### src/rtl/alu_pkg.sv
// alu_pkg: shared FSM state encoding and default widths for alu_opseq
package alu_pkg;
    localparam int N_DEF = 4;
    localparam int CW_DEF = 8;
    typedef enum logic [1:0] {LOAD_A, LOAD_B, EXEC, RESULT} state_t;
endpackage

### src/rtl/alu_opseq.sv
// alu_opseq: two-word operand sequencer around an external OR unit; ALU_OPSEQ_ZERO_EN adds res_zero
module alu_opseq
    import alu_pkg::*;
#(
    parameter int N  = N_DEF,
    parameter int CW = CW_DEF
) (
    input  logic          clk,
    input  logic          rst_n,
    input  logic          in_valid,
    output logic          in_ready,
    input  logic [N-1:0]  in_data,
    input  logic          flush,
    output logic [N-1:0]  op_a,
    output logic [N-1:0]  op_b,
    input  logic [N-1:0]  op_c,
    output logic [N-1:0]  res,
    output logic          out_valid,
    input  logic          out_ready,
`ifdef ALU_OPSEQ_ZERO_EN
    output logic          res_zero,
`endif
    output logic [CW-1:0] op_cnt
);
    state_t state;
    assign in_ready = (state == LOAD_A) || (state == LOAD_B);
`ifdef ALU_OPSEQ_ZERO_EN
    always_ff @(posedge clk or negedge rst_n)
        if (!rst_n)
            res_zero <= 1'b0;
        else if (!flush && state == EXEC)
            res_zero <= (op_c == '0);
`endif
    // flush has priority over every load, capture and handshake
    always_ff @(posedge clk or negedge rst_n) begin
        if (!rst_n) begin
            state     <= LOAD_A;
            op_a      <= '0;
            op_b      <= '0;
            res       <= '0;
            out_valid <= 1'b0;
            op_cnt    <= '0;
        end else if (flush) begin
            state     <= LOAD_A;
            out_valid <= 1'b0;
        end else begin
            case (state)
                LOAD_A: if (in_valid) begin
                    op_a  <= in_data;
                    state <= LOAD_B;
                end
                LOAD_B: if (in_valid) begin
                    op_b  <= in_data;
                    state <= EXEC;
                end
                EXEC: begin
                    res       <= op_c;
                    out_valid <= 1'b1;
                    state     <= RESULT;
                end
                RESULT: if (out_ready) begin
                    out_valid <= 1'b0;
                    op_cnt    <= op_cnt + CW'(1);
                    state     <= LOAD_A;
                end
                default: state <= LOAD_A;
            endcase
        end
    end
endmodule

### config.mk
export PLATFORM = asap7
export DESIGN_NAME = alu_opseq
export DESIGN_NICKNAME = d
export VERILOG_FILES = /design/src/rtl/alu_pkg.sv /design/src/rtl/alu_opseq.sv
export SDC_FILE = /design/constraint.sdc
export NUM_CORES = 1
export LEC_CHECK = 0
export CAP_MARGIN = 20
export CORE_ASPECT_RATIO = 1.25
export CORE_MARGIN = 1
export CORE_UTILIZATION = 35
export CORNER = BC
export DETAILED_ROUTE_END_ITERATION = 12
export DONT_BUFFER_PORTS = 1
export GPL_ROUTABILITY_DRIVEN = 1
export GPL_TIMING_DRIVEN = 0
export HOLD_SLACK_MARGIN = 5.0
export PLACE_DENSITY = 0.65
export REMOVE_ABC_BUFFERS = 1
export SYNTH_ARGS = -nofsm -noshare
export SYNTH_HDL_FRONTEND = slang
export SYNTH_SLANG_ARGS = --single-unit
export TNS_END_PERCENT = 50
### constraint.sdc
# times in ps, capacitances in fF
create_clock -name clk -period 180 [get_ports clk]
set_clock_uncertainty 10 [all_clocks]
set_input_delay 36 -clock clk [delete_from_list [all_inputs] [get_ports clk]]
set_output_delay 36 -clock clk [all_outputs]
set_load 2 [all_outputs]
Word level (Yosys, flattened, before mapping)
Index checks and enable logic that the tools add are counted.

Register bits after elaboration: 23. Input bits: 13. Output and inout port bits: 22. Word-level logic and storage cells: 31.

$add $sub $neg: 1. Eq/ne operators: 6. Muxes and demuxes: 8. Bitwise gates (word level): 1. Reductions and logical operators: 9.

Operator list (count): AND reduction 3 bit (4); != test 3 bit, second input constant (3); adder 8 x 1 -> 8 bit, second input constant (1); two-way mux 2 bit (4); one-hot mux 2 bit (4 select lines) (1); equality test 2 bit, second input constant (2); AND reduction 2 bit (2); nonzero test 3 bit (1); equality test 2 x 1 -> 1 bit, second input constant (1); zero test 2 bit (1); two-way mux 1 bit (2); one-hot mux 1 bit (2 select lines) (1); logical OR 1 bit (1); inverter 1 bit (1).

Depth between registers and ports, before layout
Gate-level depths: netlist of run 1.

Depth in word-level cells: 3. Depth in mapped cells: 6. Mapped depth without buffers: 4.

Least setup slack after synthesis of run 1
Ideal clock, no wire load.

Path kind: register to register. Start point: register state[1]. End point: register op_cnt[7]. Setup time: 15.3 ps. Arrival: 175.2 ps. Required time: 154.7 ps. Path slack: -20.5 ps. Stages on the path, launching flop included: 5. Path buffers: 0. Period minus slack after synthesis: 200.5 ps. Path through: DFFASRHQNx1 > OR3x1 > OR5x1 > OR5x1 > XNOR2x1.

Longest elaborated chain between the ends: 2.

RTL lines: start: declaration (line alu_opseq.sv:25) `state_t state;`; start signal: assignment (line alu_opseq.sv:37) `state <= LOAD_A;`; start signal: assignment (line alu_opseq.sv:44) `state <= LOAD_A;`; start signal: assignment (line alu_opseq.sv:50) `state <= LOAD_B;`; equality test 2 bit (line alu_opseq.sv:47) `case (state)`; AND reduction 3 bit (no line); end signal: assignment (line alu_opseq.sv:63) `op_cnt <= op_cnt + CW'(1);`; end: declaration (line alu_opseq.sv:23) `output logic [CW-1:0] op_cnt`.

No other way between the ends. A chain may end at the register's enable or synchronous reset.

Worst setup path in the final report of run 1
Same ends and word-level chain as after synthesis.

==> results of run 1 <==
[power by group]
| part | internal [mW] | switching (mW) |
|---|---|---|
| Clock | 0.0299 | 0.0570 |
| Sequential | 0.236 | 0.0398 |
| Combinational | 0.0820 | 0.0888 |
| Total | 0.347 | 0.186 |
[critical path, stage by stage (launching register included)]
cell and delay, ps:
DFFASRHQNx1 63, OR3x1 27, OR5x1 37, OR5x1 39, XNOR2x1 10
[state kept, by name (all words and copies together) (netlist names)]
name	count
state	2
op_b	4
op_a	4
out_valid	1
res	4
op_cnt	8
[per-layer routing]
metal,global-route usage,vias to the layer above,wire [um]
M2,0.0915,528,101
M3,0.101,59,135
M7,0,-,0
M5,0.0161,0,9
M1,-,388,-
M6,0,0,0
M4,0.0352,14,40
[cell usage in the layout, fill, tap and decap left out]
master,n
AND2x2,2
OR4x1,2
OR3x1,4
BUFx3,1
AND3x2,1
OAI21x1,2
XNOR2x2,5
DFFASRHQNx1,23
XNOR2x1,2
BUFx2,25
AND3x1,1
NAND2x1,8
TIEHIx1,23
AO21x1,6
INVx1,26
OA21x2,9
OR4x2,2
NOR2x1,5
OA211x2,1
OR5x1,2
[cells in the mapped netlist, drive strengths merged]
cell	instances	area (sq um)
AO21	6	0.525
DFFASRHQN	23	8.72
OR3	4	0.350
NOR2	5	0.437
AND3	2	0.175
TIEHI	1	0.0437
XNOR2	7	1.15
OR5	2	0.233
BUF	4	0.292
OAI21	2	0.233
OR4	4	0.408
NAND2	8	0.700
AND2	2	0.175
OA211	1	0.117
INV	26	1.14
OA21	9	0.919
[how the worst min path moves through the flow]
stage | startpoint | cells after the start | slack, ps | to
after floorplan | rst_n | 0 | 9 | op_a[0]
after global placement | rst_n | 0 | 10 | op_cnt[7]
after detailed placement | rst_n | 0 | 10 | op_cnt[7]
after CTS | flush | 3 | 9 | state[1]
after global routing | flush | 3 | 8 | out_valid
final | rst_n | 2 | 9 | op_cnt[1]
[cell type report]
type | count | area [sq um] | area share
sequential | 23 | 8.72 | 0.440
multi-input combinational | 52 | 5.47 | 0.276
clock buffer | 4 | 0.292 | 0.0147
timing repair buffer | 22 | 1.62 | 0.0817
tap | 54 | 1.57 | 0.0795
tie | 23 | 1.01 | 0.0508
inverter | 26 | 1.14 | 0.0574
[timing repair]
| action | in CTS | in global routing |
|---|---|---|
| setup buffers | 1 | 0 |
| pin swaps | 5 | 0 |
| setup endpoints to repair | 13 | 17 |
| endpoints found under the hold margin | 38 | 0 |
| gates resized for setup | 2 | 1 |
| hold buffers | 21 | 0 |
[through the flow]
stage	instance area, sq um	hold WS (ps)	worst slack [ps]	utilization	instances
2_1_floorplan	16.3	9.10	-20.5	-	124
3_3_place_gp	17.9	9.51	-29.3	0.412	178
3_5_place_dp	17.9	9.65	-30.8	0.412	178
4_1_cts	19.8	8.54	-22.0	0.457	204
5_1_grt	19.8	8.43	-26.2	0.458	204
6_report	19.8	9.47	-20.4	0.458	204
[logic make-up after synthesis]
logic type,after synthesis,synth area share
AOI/OAI and AO/OA,18,0.115
xor gates and xnor gates,7,0.0738
buffers and inverters,30,0.0915
DFF,23,0.558
other,1,0.00280
and+or+nand+nor,27,0.159
==> results by group, run 1 <==
STA
  • Least-Margin Pin Slew: 73.8 ps
  • Slew HR: 0.769
  • Setup TNS: -110 ps
  • Final Hold Viols: 0
  • RSZ-0062 raised after global routing: true
  • Max Clk Rate: 4990 MHz
  • Final Cycle Share: 1.11
  • Final WS setup: -20.4 ps
  • Post-route minimum period: 200 ps
  • Final slew viol count: 0
  • Endpoints failing setup: 13

Detailed routing
  • Detailed Route WL: 287 um
  • DR iter-0 viols: 21
  • Routed Antenna Nets: 0
  • WL per Instance: 1.41 um
  • DRC viols: 0
  • Via-to-Cell Ratio: 4.85
  • Initial DRT Pass Iterations: 4
  • Vias: 989

Logic synthesis
  • Syn_area_per_cell: 0.147 sq um
  • Library cells used by synthesis: 17
  • Synthesized cell area: 15.6 sq um
  • Register area share after synthesis: 0.558
  • Yosys reg bits: 23
  • Synth warn: 1
  • Synth Instances: 106

Clocking
  • CTS Buffer Depth: 2
  • H-tree depth: 1
  • Clock slew at reported path FFs: 28 ps
  • Clock Tree Root: BUFx2
  • Clock Sink Count: 23
  • Cts bufs inserted: 3
  • Worst-Skew Late Latency: 35 ps
  • CTS tree: done

Floorplanning
  • Initial core utilization: 0.361
  • Num ports: 35
  • Row cnt: 27
  • Die H: 9.47 um
  • Total die area: 75.5 sq um
  • Die W: 7.97 um
  • Core area: 43.3 sq um

Power
  • Power Dens Cells: 26900 nW/um^2
  • Total power: 533 uW
  • Worst IR drop on VDD: 4060 uV
  • Leakage: 8.50 nW

Worst setup path
  • Critical path capture point type: flop
  • Critical Path RT: 192 ps
  • R2r startpoint: state[1]
  • Reg-to-reg critical path endpoint: op_cnt[7]
  • CP Class: flop to flop
  • CP max FO: 6
  • Crit start category: flop
  • Last element of the critical path: op_cnt[7]
  • FF-to-FF setup slack: -20 ps
  • Register-to-Register Path Depth: 4
  • Critical path arrival: 213 ps
  • Setup crit start: state[1]

Final layout
  • Fill count: 212
  • Ant diodes: 0
  • Share of cells above drive strength 1: 0.307
  • Area grow syn2layout: 26.9%
  • Layout Nets: 164

GRT
  • Vias in the first global route: 1022
  • Largest net degree at the start of global routing: 24
  • GRT overflow: 0
  • First-pass GRT wire length: 462 um
  • Gr usage total: 0.0497

Run status
  • Status: finished with violations
  • Failing checks: negative setup slack

Worst hold path
  • Hold/Removal Path Class: primary input to async pin

Place
  • Port Buffers: 0
  • Detailed Place HPWL: 206 um
  • Placer Congestion: 0.529

Run
  • Max Cap Violations: 0
Power figures use the tool's default switching activity.
==> inputs of run 2 (changes only) <==
--- a/config.mk
+++ b/config.mk
@@ -8,14 +8,14 @@
 export CAP_MARGIN = 20
 export CORE_ASPECT_RATIO = 1.25
 export CORE_MARGIN = 1
-export CORE_UTILIZATION = 35
+export CORE_UTILIZATION = 50
 export CORNER = BC
 export DETAILED_ROUTE_END_ITERATION = 12
 export DONT_BUFFER_PORTS = 1
 export GPL_ROUTABILITY_DRIVEN = 1
 export GPL_TIMING_DRIVEN = 0
 export HOLD_SLACK_MARGIN = 5.0
-export PLACE_DENSITY = 0.65
+export PLACE_DENSITY = 0.82
 export REMOVE_ABC_BUFFERS = 1
 export SYNTH_ARGS = -nofsm -noshare
 export SYNTH_HDL_FRONTEND = slang
==> run 2 against run 1 <==
- the flow still finishes with violations (negative setup slack)
- combinational power barely moved
- sequential power barely moved
- first-iteration DRC count rose by 120%
- utilization rose by 20 points
- worst hold slack got worse by 0.43 ps
- global-route usage rose by 0.98 points
- sequential cell count did not move
- count of clock-buffer cells in the layout did not move
- critical path type unchanged
- largest cell class unchanged
- largest power group unchanged
- highest routed layer unchanged
==> results by group, run 2 (same netlist as run 1, synthesis figures left out) <==
Final layout
  • Largest reg by FF count: op_cnt
  • Most frequent cells in the layout: 26 x INVx1, 25 x BUFx2, 23 x DFFASRHQNx1, 23 x TIEHIx1, 9 x OA21x2
  • Ant diodes: 0 (unchanged)
  • Commonest non-fill, non-tap cell in the layout: INVx1
  • Largest register FFs: 8 (unchanged)
  • Layout Nets: 164 (unchanged)
  • Share of cells above drive strength 1: 0.307 (unchanged)
  • Area grow syn2layout: 25.0%
  • Fin util: 0.662 (+0.204)

Floorplanning
  • Total die area: 57.7 sq um (-24%)
  • Row cnt: 22 (-19%)
  • Core area: 29.5 sq um (-32%)
  • Num ports: 35 (unchanged)
  • Die H: 8.25 um (-13%)
  • Die W: 7.00 um (-12%)
  • Initial core utilization: 0.529 (+0.169)

Clocking
  • Cts bufs inserted: 3 (unchanged)
  • H-tree depth: 1 (unchanged)
  • CTS tree: done
  • Clock Sink Count: 23 (unchanged)
  • Clock slew at reported path FFs: 29 ps (about the same)
  • CTS Buffer Depth: 2 (unchanged)
  • Clock Tree Root: BUFx2
  • Worst-Skew Late Latency: 35 ps (about the same)

Detailed routing
  • Initial DRT Pass Iterations: 2 (-2)
  • DR iter-0 viols: 47 (+120%)
  • WL per Instance: 1.40 um (-0.34%)
  • Routed Antenna Nets: 0 (unchanged)
  • M2 WL: 89 um (-12%)
  • Vias: 1019 (+3.0%)
  • M3 Wirelength: 139 um (+3.0%)
  • Routed length on M4: 27 um (-33%)
  • Detailed Route WL: 272 um (-5.2%)
  • DRC viols: 0 (unchanged)
  • Via-to-Cell Ratio: 5.25 (+8.3%)

Power
  • Clock Power Share: 0.165 (+0.002)
  • Worst IR drop on VDD: 12900 uV (+220%)
  • Leakage: 8.50 nW (about the same)
  • P_sw: 187 uW (+0.77%)
  • Comb power frac: 0.318 (-0.002)
  • Reg power frac: 0.517 (about the same)
  • Net Sw Frac: 0.350 (+0.00173)
  • Pint: 347 uW (about the same)
  • Power Dens Cells: 27400 nW/um^2 (+1.8%)

STA
  • Slew HR: 0.779 (+0.0101)
  • Final Hold Viols: 0 (unchanged)
  • Post-route minimum period: 201 ps (+0.287 ps)
  • RSZ-0062 raised after global routing: true
  • Least-Margin Pin Slew: 70.6 ps (-3.22 ps)
  • Final Cycle Share: 1.12 (+0.00159)
  • Hold WS: 9.04 ps (-0.427 ps)
  • Final WS setup: -20.7 ps (-0.287 ps)
  • Max Clk Rate: 4980 MHz (-0.14%)
  • Endpoints failing setup: 13 (unchanged)
  • Final slew viol count: 0 (unchanged)

GRT
  • Gr usage total: 0.0595 (+0.00984)
  • First-pass GRT wire length: 444 um (-3.9%)
  • Largest net degree at the start of global routing: 24 (unchanged)
  • Vias in the first global route: 1027 (+0.49%)
  • GRT overflow: 0 (unchanged)

Worst setup path
  • FF-to-FF setup slack: -21 ps (about the same)
  • Critical path capture point type: flop
  • CP Class: flop to flop
  • Largest delay share family, worst path: simple AND/OR/NAND/NOR gates
  • R2r startpoint: state[1]
  • Register-to-Register Path Depth: 4 (unchanged)
  • Critical Path RT: 193 ps (about the same)
  • Reg-to-reg critical path endpoint: op_cnt[7]
  • Crit path cell chain: OR3x1 > OR5x1 > OR5x1 > XNOR2x1
  • Crit start category: flop
  • CP most frequent cell: OR5x1
  • Critical-path top delay cell: DFFASRHQNx1
  • Slowest cell delay on critical path: 63 ps (about the same)
  • CP Buf/Inv Count: 0 (unchanged)
  • CP max FO: 6 (unchanged)
  • Critical path arrival: 214 ps (about the same)

Place
  • Pre-CTS WS: -29.4 ps (+1.45 ps)
  • Detailed Place HPWL: 196 um (-5.0%)
  • Port Buffers: 0 (unchanged)
  • Placer Congestion: 0.522 (-1.2%)

Worst hold path
  • Hold/Removal Path Class: primary input to async pin

Run
  • Max Cap Violations: 0 (unchanged)

Run status
  • Status: finished with violations
  • Failing checks: negative setup slack
run 2: cell counts in the layout (fill, tap and decap cells not counted):
No cell type changed its count.
run 2: area by class of cell:
cell class / count / area [sq um]
Sequential cell: 23 / 8.72
Tie cell: 23 / 1.01
Fill cell: 149 / 9.99
Tap cell: 44 / 1.28
Inverter: 26 / 1.14
Multi-Input combinational cell: 52 / 5.47
Timing Repair Buffer: 22 / 1.62
Clock buffer: 4 / 0.292
run 2: what timing repair did:
| action | CTS | global route |
|---|---|---|
| hold endpoints to repair | 38 | 0 |
| resized for setup | 2 | 1 |
| cloned | 0 | 0 |
| hold buffers | 21 | 0 |
| setup buffers | 1 | 0 |
| pin swaps | 5 | 1 |
| endpoints found under the setup margin | 13 | 14 |
run 2: worst register-to-register path, delay by kind of cell, from the launching register on:
kind	cells	stage delay, ps
xor gates and xnor gates	1	10
DFF	1	63
and+or+nand+nor	3	106
run 2: metrics by stage:
stage / cell area, sq um / total power [mW] / setup TNS [ps] / std cells
3_3_place_gp: 17.6 / 0.434 / -129 / 168
2_1_floorplan: 16.3 / 0.421 / -56.9 / 124
4_1_cts: 19.5 / 0.534 / -102 / 194
5_1_grt: 19.5 / 0.549 / -182 / 194
3_5_place_dp: 17.6 / 0.437 / -140 / 168
6_report: 19.5 / 0.535 / -98.5 / 194
run 2: worst max-delay path by stage:
stage,depth (start not counted),end,startpoint,slack (ps)
final,4,op_cnt[7],state[1],-21
after CTS,4,op_cnt[7],state[1],-21
after detailed placement,4,op_cnt[7],state[1],-29
after global routing,4,op_cnt[7],state[1],-25
after global placement,4,op_cnt[7],state[1],-28
after floorplan,4,op_cnt[7],state[1],-21
run 2: power groups by stage:
stage	Combinational (mW)	Clock [mW]	Sequential, mW
2_1_floorplan	0.145	0	0.277
3_3_place_gp	0.154	0	0.280
3_5_place_dp	0.155	0	0.281
4_1_cts	0.171	0.0869	0.276
5_1_grt	0.178	0.0916	0.279
6_report	0.170	0.0882	0.276
run 2: layer usage:
layer	up-vias	part of all wire	global-route usage
M2	555	0.33	0.111
M1	387	-	-
M5	0	0.059	0.0248
M4	18	0.099	0.0301
M3	59	0.51	0.125
M6	0	0	0
M7	-	0	0
==> inputs of run 3 (changes only) <==
--- a/config.mk
+++ b/config.mk
@@ -8,15 +8,16 @@
 export CAP_MARGIN = 20
 export CORE_ASPECT_RATIO = 1.25
 export CORE_MARGIN = 1
-export CORE_UTILIZATION = 50
+export CORE_UTILIZATION = 45
 export CORNER = BC
 export DETAILED_ROUTE_END_ITERATION = 12
 export DONT_BUFFER_PORTS = 1
 export GPL_ROUTABILITY_DRIVEN = 1
 export GPL_TIMING_DRIVEN = 0
 export HOLD_SLACK_MARGIN = 5.0
-export PLACE_DENSITY = 0.82
+export PLACE_DENSITY = 0.76
 export REMOVE_ABC_BUFFERS = 1
+export SKIP_LAST_GASP = 1
 export SYNTH_ARGS = -nofsm -noshare
 export SYNTH_HDL_FRONTEND = slang
 export SYNTH_SLANG_ARGS = --single-unit
==> run 3 against run 2 <==
- cell count increased by 2.6%
- utilization down 8.1 points
- the run still ends with negative setup slack unresolved
- routed wire length decreased by 1.5%
==> results by group, run 3 (same netlist as run 1, synthesis figures left out) <==
Run status
  • Status: finished with violations
  • Failing checks: negative setup slack

Clocking
  • CTS tree: done
  • Clock Sink Count: 23 (unchanged)
  • Clock Tree Root: BUFx2
  • Cts bufs inserted: 3 (unchanged)
  • CTS Buffer Depth: 2 (unchanged)
  • Clock slew at reported path FFs: 27 ps (-2 ps)
  • Worst-Skew Late Latency: 35 ps (about the same)
  • H-tree depth: 1 (unchanged)

Final layout
  • Fin util: 0.581 (-0.0808)
  • Final Non-Filler Cells: 199 (+2.6%)
  • Ant diodes: 0 (unchanged)
  • Most frequent cells in the layout: 26 x INVx1, 25 x BUFx2, 23 x DFFASRHQNx1, 23 x TIEHIx1, 9 x OA21x2
  • Area grow syn2layout: 26.2%
  • Share of cells above drive strength 1: 0.305 (-0.00203)
  • Commonest non-fill, non-tap cell in the layout: INVx1
  • Layout Nets: 165 (+0.61%)
  • Largest reg by FF count: op_cnt
  • Largest register FFs: 8 (unchanged)
  • Fill count: 177 (+19%)

STA
  • Final Cycle Share: 1.11 (-0.00234)
  • Final WS setup: -20.3 ps (+0.421 ps)
  • Max Clk Rate: 4990 MHz (+0.21%)
  • Slew HR: 0.778 (-0.00142)
  • Setup TNS: -94.9 ps (+3.62 ps)
  • Least-Margin Pin Slew: 71.0 ps (+0.454 ps)
  • Hold WS: 9.16 ps (+0.123 ps)
  • Post-route minimum period: 200 ps (-0.421 ps)
  • RSZ-0062 raised after global routing: true
  • Final Hold Viols: 0 (unchanged)
  • Final slew viol count: 0 (unchanged)
  • Endpoints failing setup: 13 (unchanged)

Worst setup path
  • Critical path arrival: 212 ps (-2 ps)
  • Reg-to-reg critical path endpoint: op_cnt[7]
  • Register-to-Register Path Depth: 4 (unchanged)
  • CP max FO: 6 (unchanged)
  • Crit start category: flop
  • CP Class: flop to flop
  • R2r startpoint: state[1]
  • Critical path capture point type: flop
  • Critical Path RT: 192 ps (about the same)
  • FF-to-FF setup slack: -20 ps (about the same)

Run
  • Max Cap Violations: 0 (unchanged)

Detailed routing
  • Initial DRT Pass Iterations: 3 (+1)
  • Vias: 985 (-3.3%)
  • Detailed Route WL: 268 um (-1.5%)
  • DR iter-0 viols: 14 (-70%)
  • Routed Antenna Nets: 0 (unchanged)
  • WL per Instance: 1.35 um (-3.9%)
  • DRC viols: 0 (unchanged)
  • Via-to-Cell Ratio: 4.95 (-5.8%)

Power
  • Worst IR drop on VDD: 10200 uV (-21%)
  • Total power: 530 uW (-0.87%)
  • Leakage: 8.64 nW (+1.6%)
  • Power Dens Cells: 26900 nW/um^2 (-1.8%)

Floorplanning
  • Num ports: 35 (unchanged)
  • Core area: 33.9 sq um (+15%)
  • Initial core utilization: 0.460 (-0.0691)
  • Die W: 7.27 um (+3.9%)
  • Die H: 8.59 um (+4.1%)
  • Total die area: 62.4 sq um (+8.1%)
  • Row cnt: 24 (+9.1%)

GRT
  • Largest net degree at the start of global routing: 24 (unchanged)
  • Gr usage total: 0.0554 (-0.00410)
  • Vias in the first global route: 1040 (+1.3%)
  • GRT overflow: 0 (unchanged)
  • First-pass GRT wire length: 443 um (-0.23%)

Place
  • Placed cell count: 172 (+2.4%)
  • Detailed Place HPWL: 201 um (+2.8%)
  • Port Buffers: 0 (unchanged)
  • Placer Congestion: 0.529 (+1.3%)

Worst hold path
  • Hold/Removal Path Class: primary input to async pin
## run 3: changes by cell type in the layout (fill, tap and decap cells not counted)
cell | before | now
AND3x1 | 1 | 2
BUFx3 | 1 | 2
AND3x2 | 1 | 0
## run 3: worst max-delay path by stage
stage	from	to	slack, ps	cells past startpoint
2_1_floorplan	state[1]	op_cnt[7]	-21	4
3_3_place_gp	state[1]	op_cnt[7]	-29	4
3_5_place_dp	state[1]	op_cnt[7]	-30	4
4_1_cts	state[1]	op_cnt[7]	-20	4
5_1_grt	state[1]	op_cnt[7]	-25	4
6_report	state[1]	op_cnt[7]	-20	4
## run 3: power by group
group | switching [mW] | internal (mW)
combinational | 0.0873 | 0.0818
clock | 0.0552 | 0.0298
sequential | 0.0400 | 0.236
## run 3: timing repair
item                                    in CTS  in global routing
hold endpoints to repair                    38                  0
setup buffers                                2                  0
resized for setup                            2                  0
pin swaps                                    5                  0
endpoints found under the setup margin      13                 13
hold buffers                                21                  0
## run 3: metal layers
layer / up-vias / wire length (um) / track usage
M7: - / 0 / 0
M6: 0 / 0 / 0
M5: 0 / 17 / 0.0313
M4: 18 / 30 / 0.0325
M3: 51 / 130 / 0.105
M2: 526 / 89 / 0.105
M1: 390 / - / -
## run 3: critical path: stages, from the launching register on
cell         delay [ps]
DFFASRHQNx1          62
OR3x1                27
OR5x1                37
OR5x1                39
XNOR2x1              10
## run 3: metrics by stage
| stage | setup slack (ps) | area (sq um) |
|---|---|---|
| 2_1_floorplan | -20.5 | 16.3 |
| 4_1_cts | -20.3 | 19.7 |
| 3_5_place_dp | -29.7 | 17.7 |
| 6_report | -20.3 | 19.7 |
| 5_1_grt | -25.1 | 19.7 |
| 3_3_place_gp | -28.6 | 17.7 |
## run 3: final cells by class
| cell class | instances | area [sq um] | share of cell area |
|---|---|---|---|
| repair buffers | 23 | 1.71 | 0.0865 |
| flip-flops and latches | 23 | 8.72 | 0.442 |
| clock buffers | 4 | 0.292 | 0.0148 |
| multi-input cells | 52 | 5.45 | 0.277 |
| tie cells | 23 | 1.01 | 0.0510 |
| inverters | 26 | 1.14 | 0.0577 |
| well taps | 48 | 1.40 | 0.0710 |
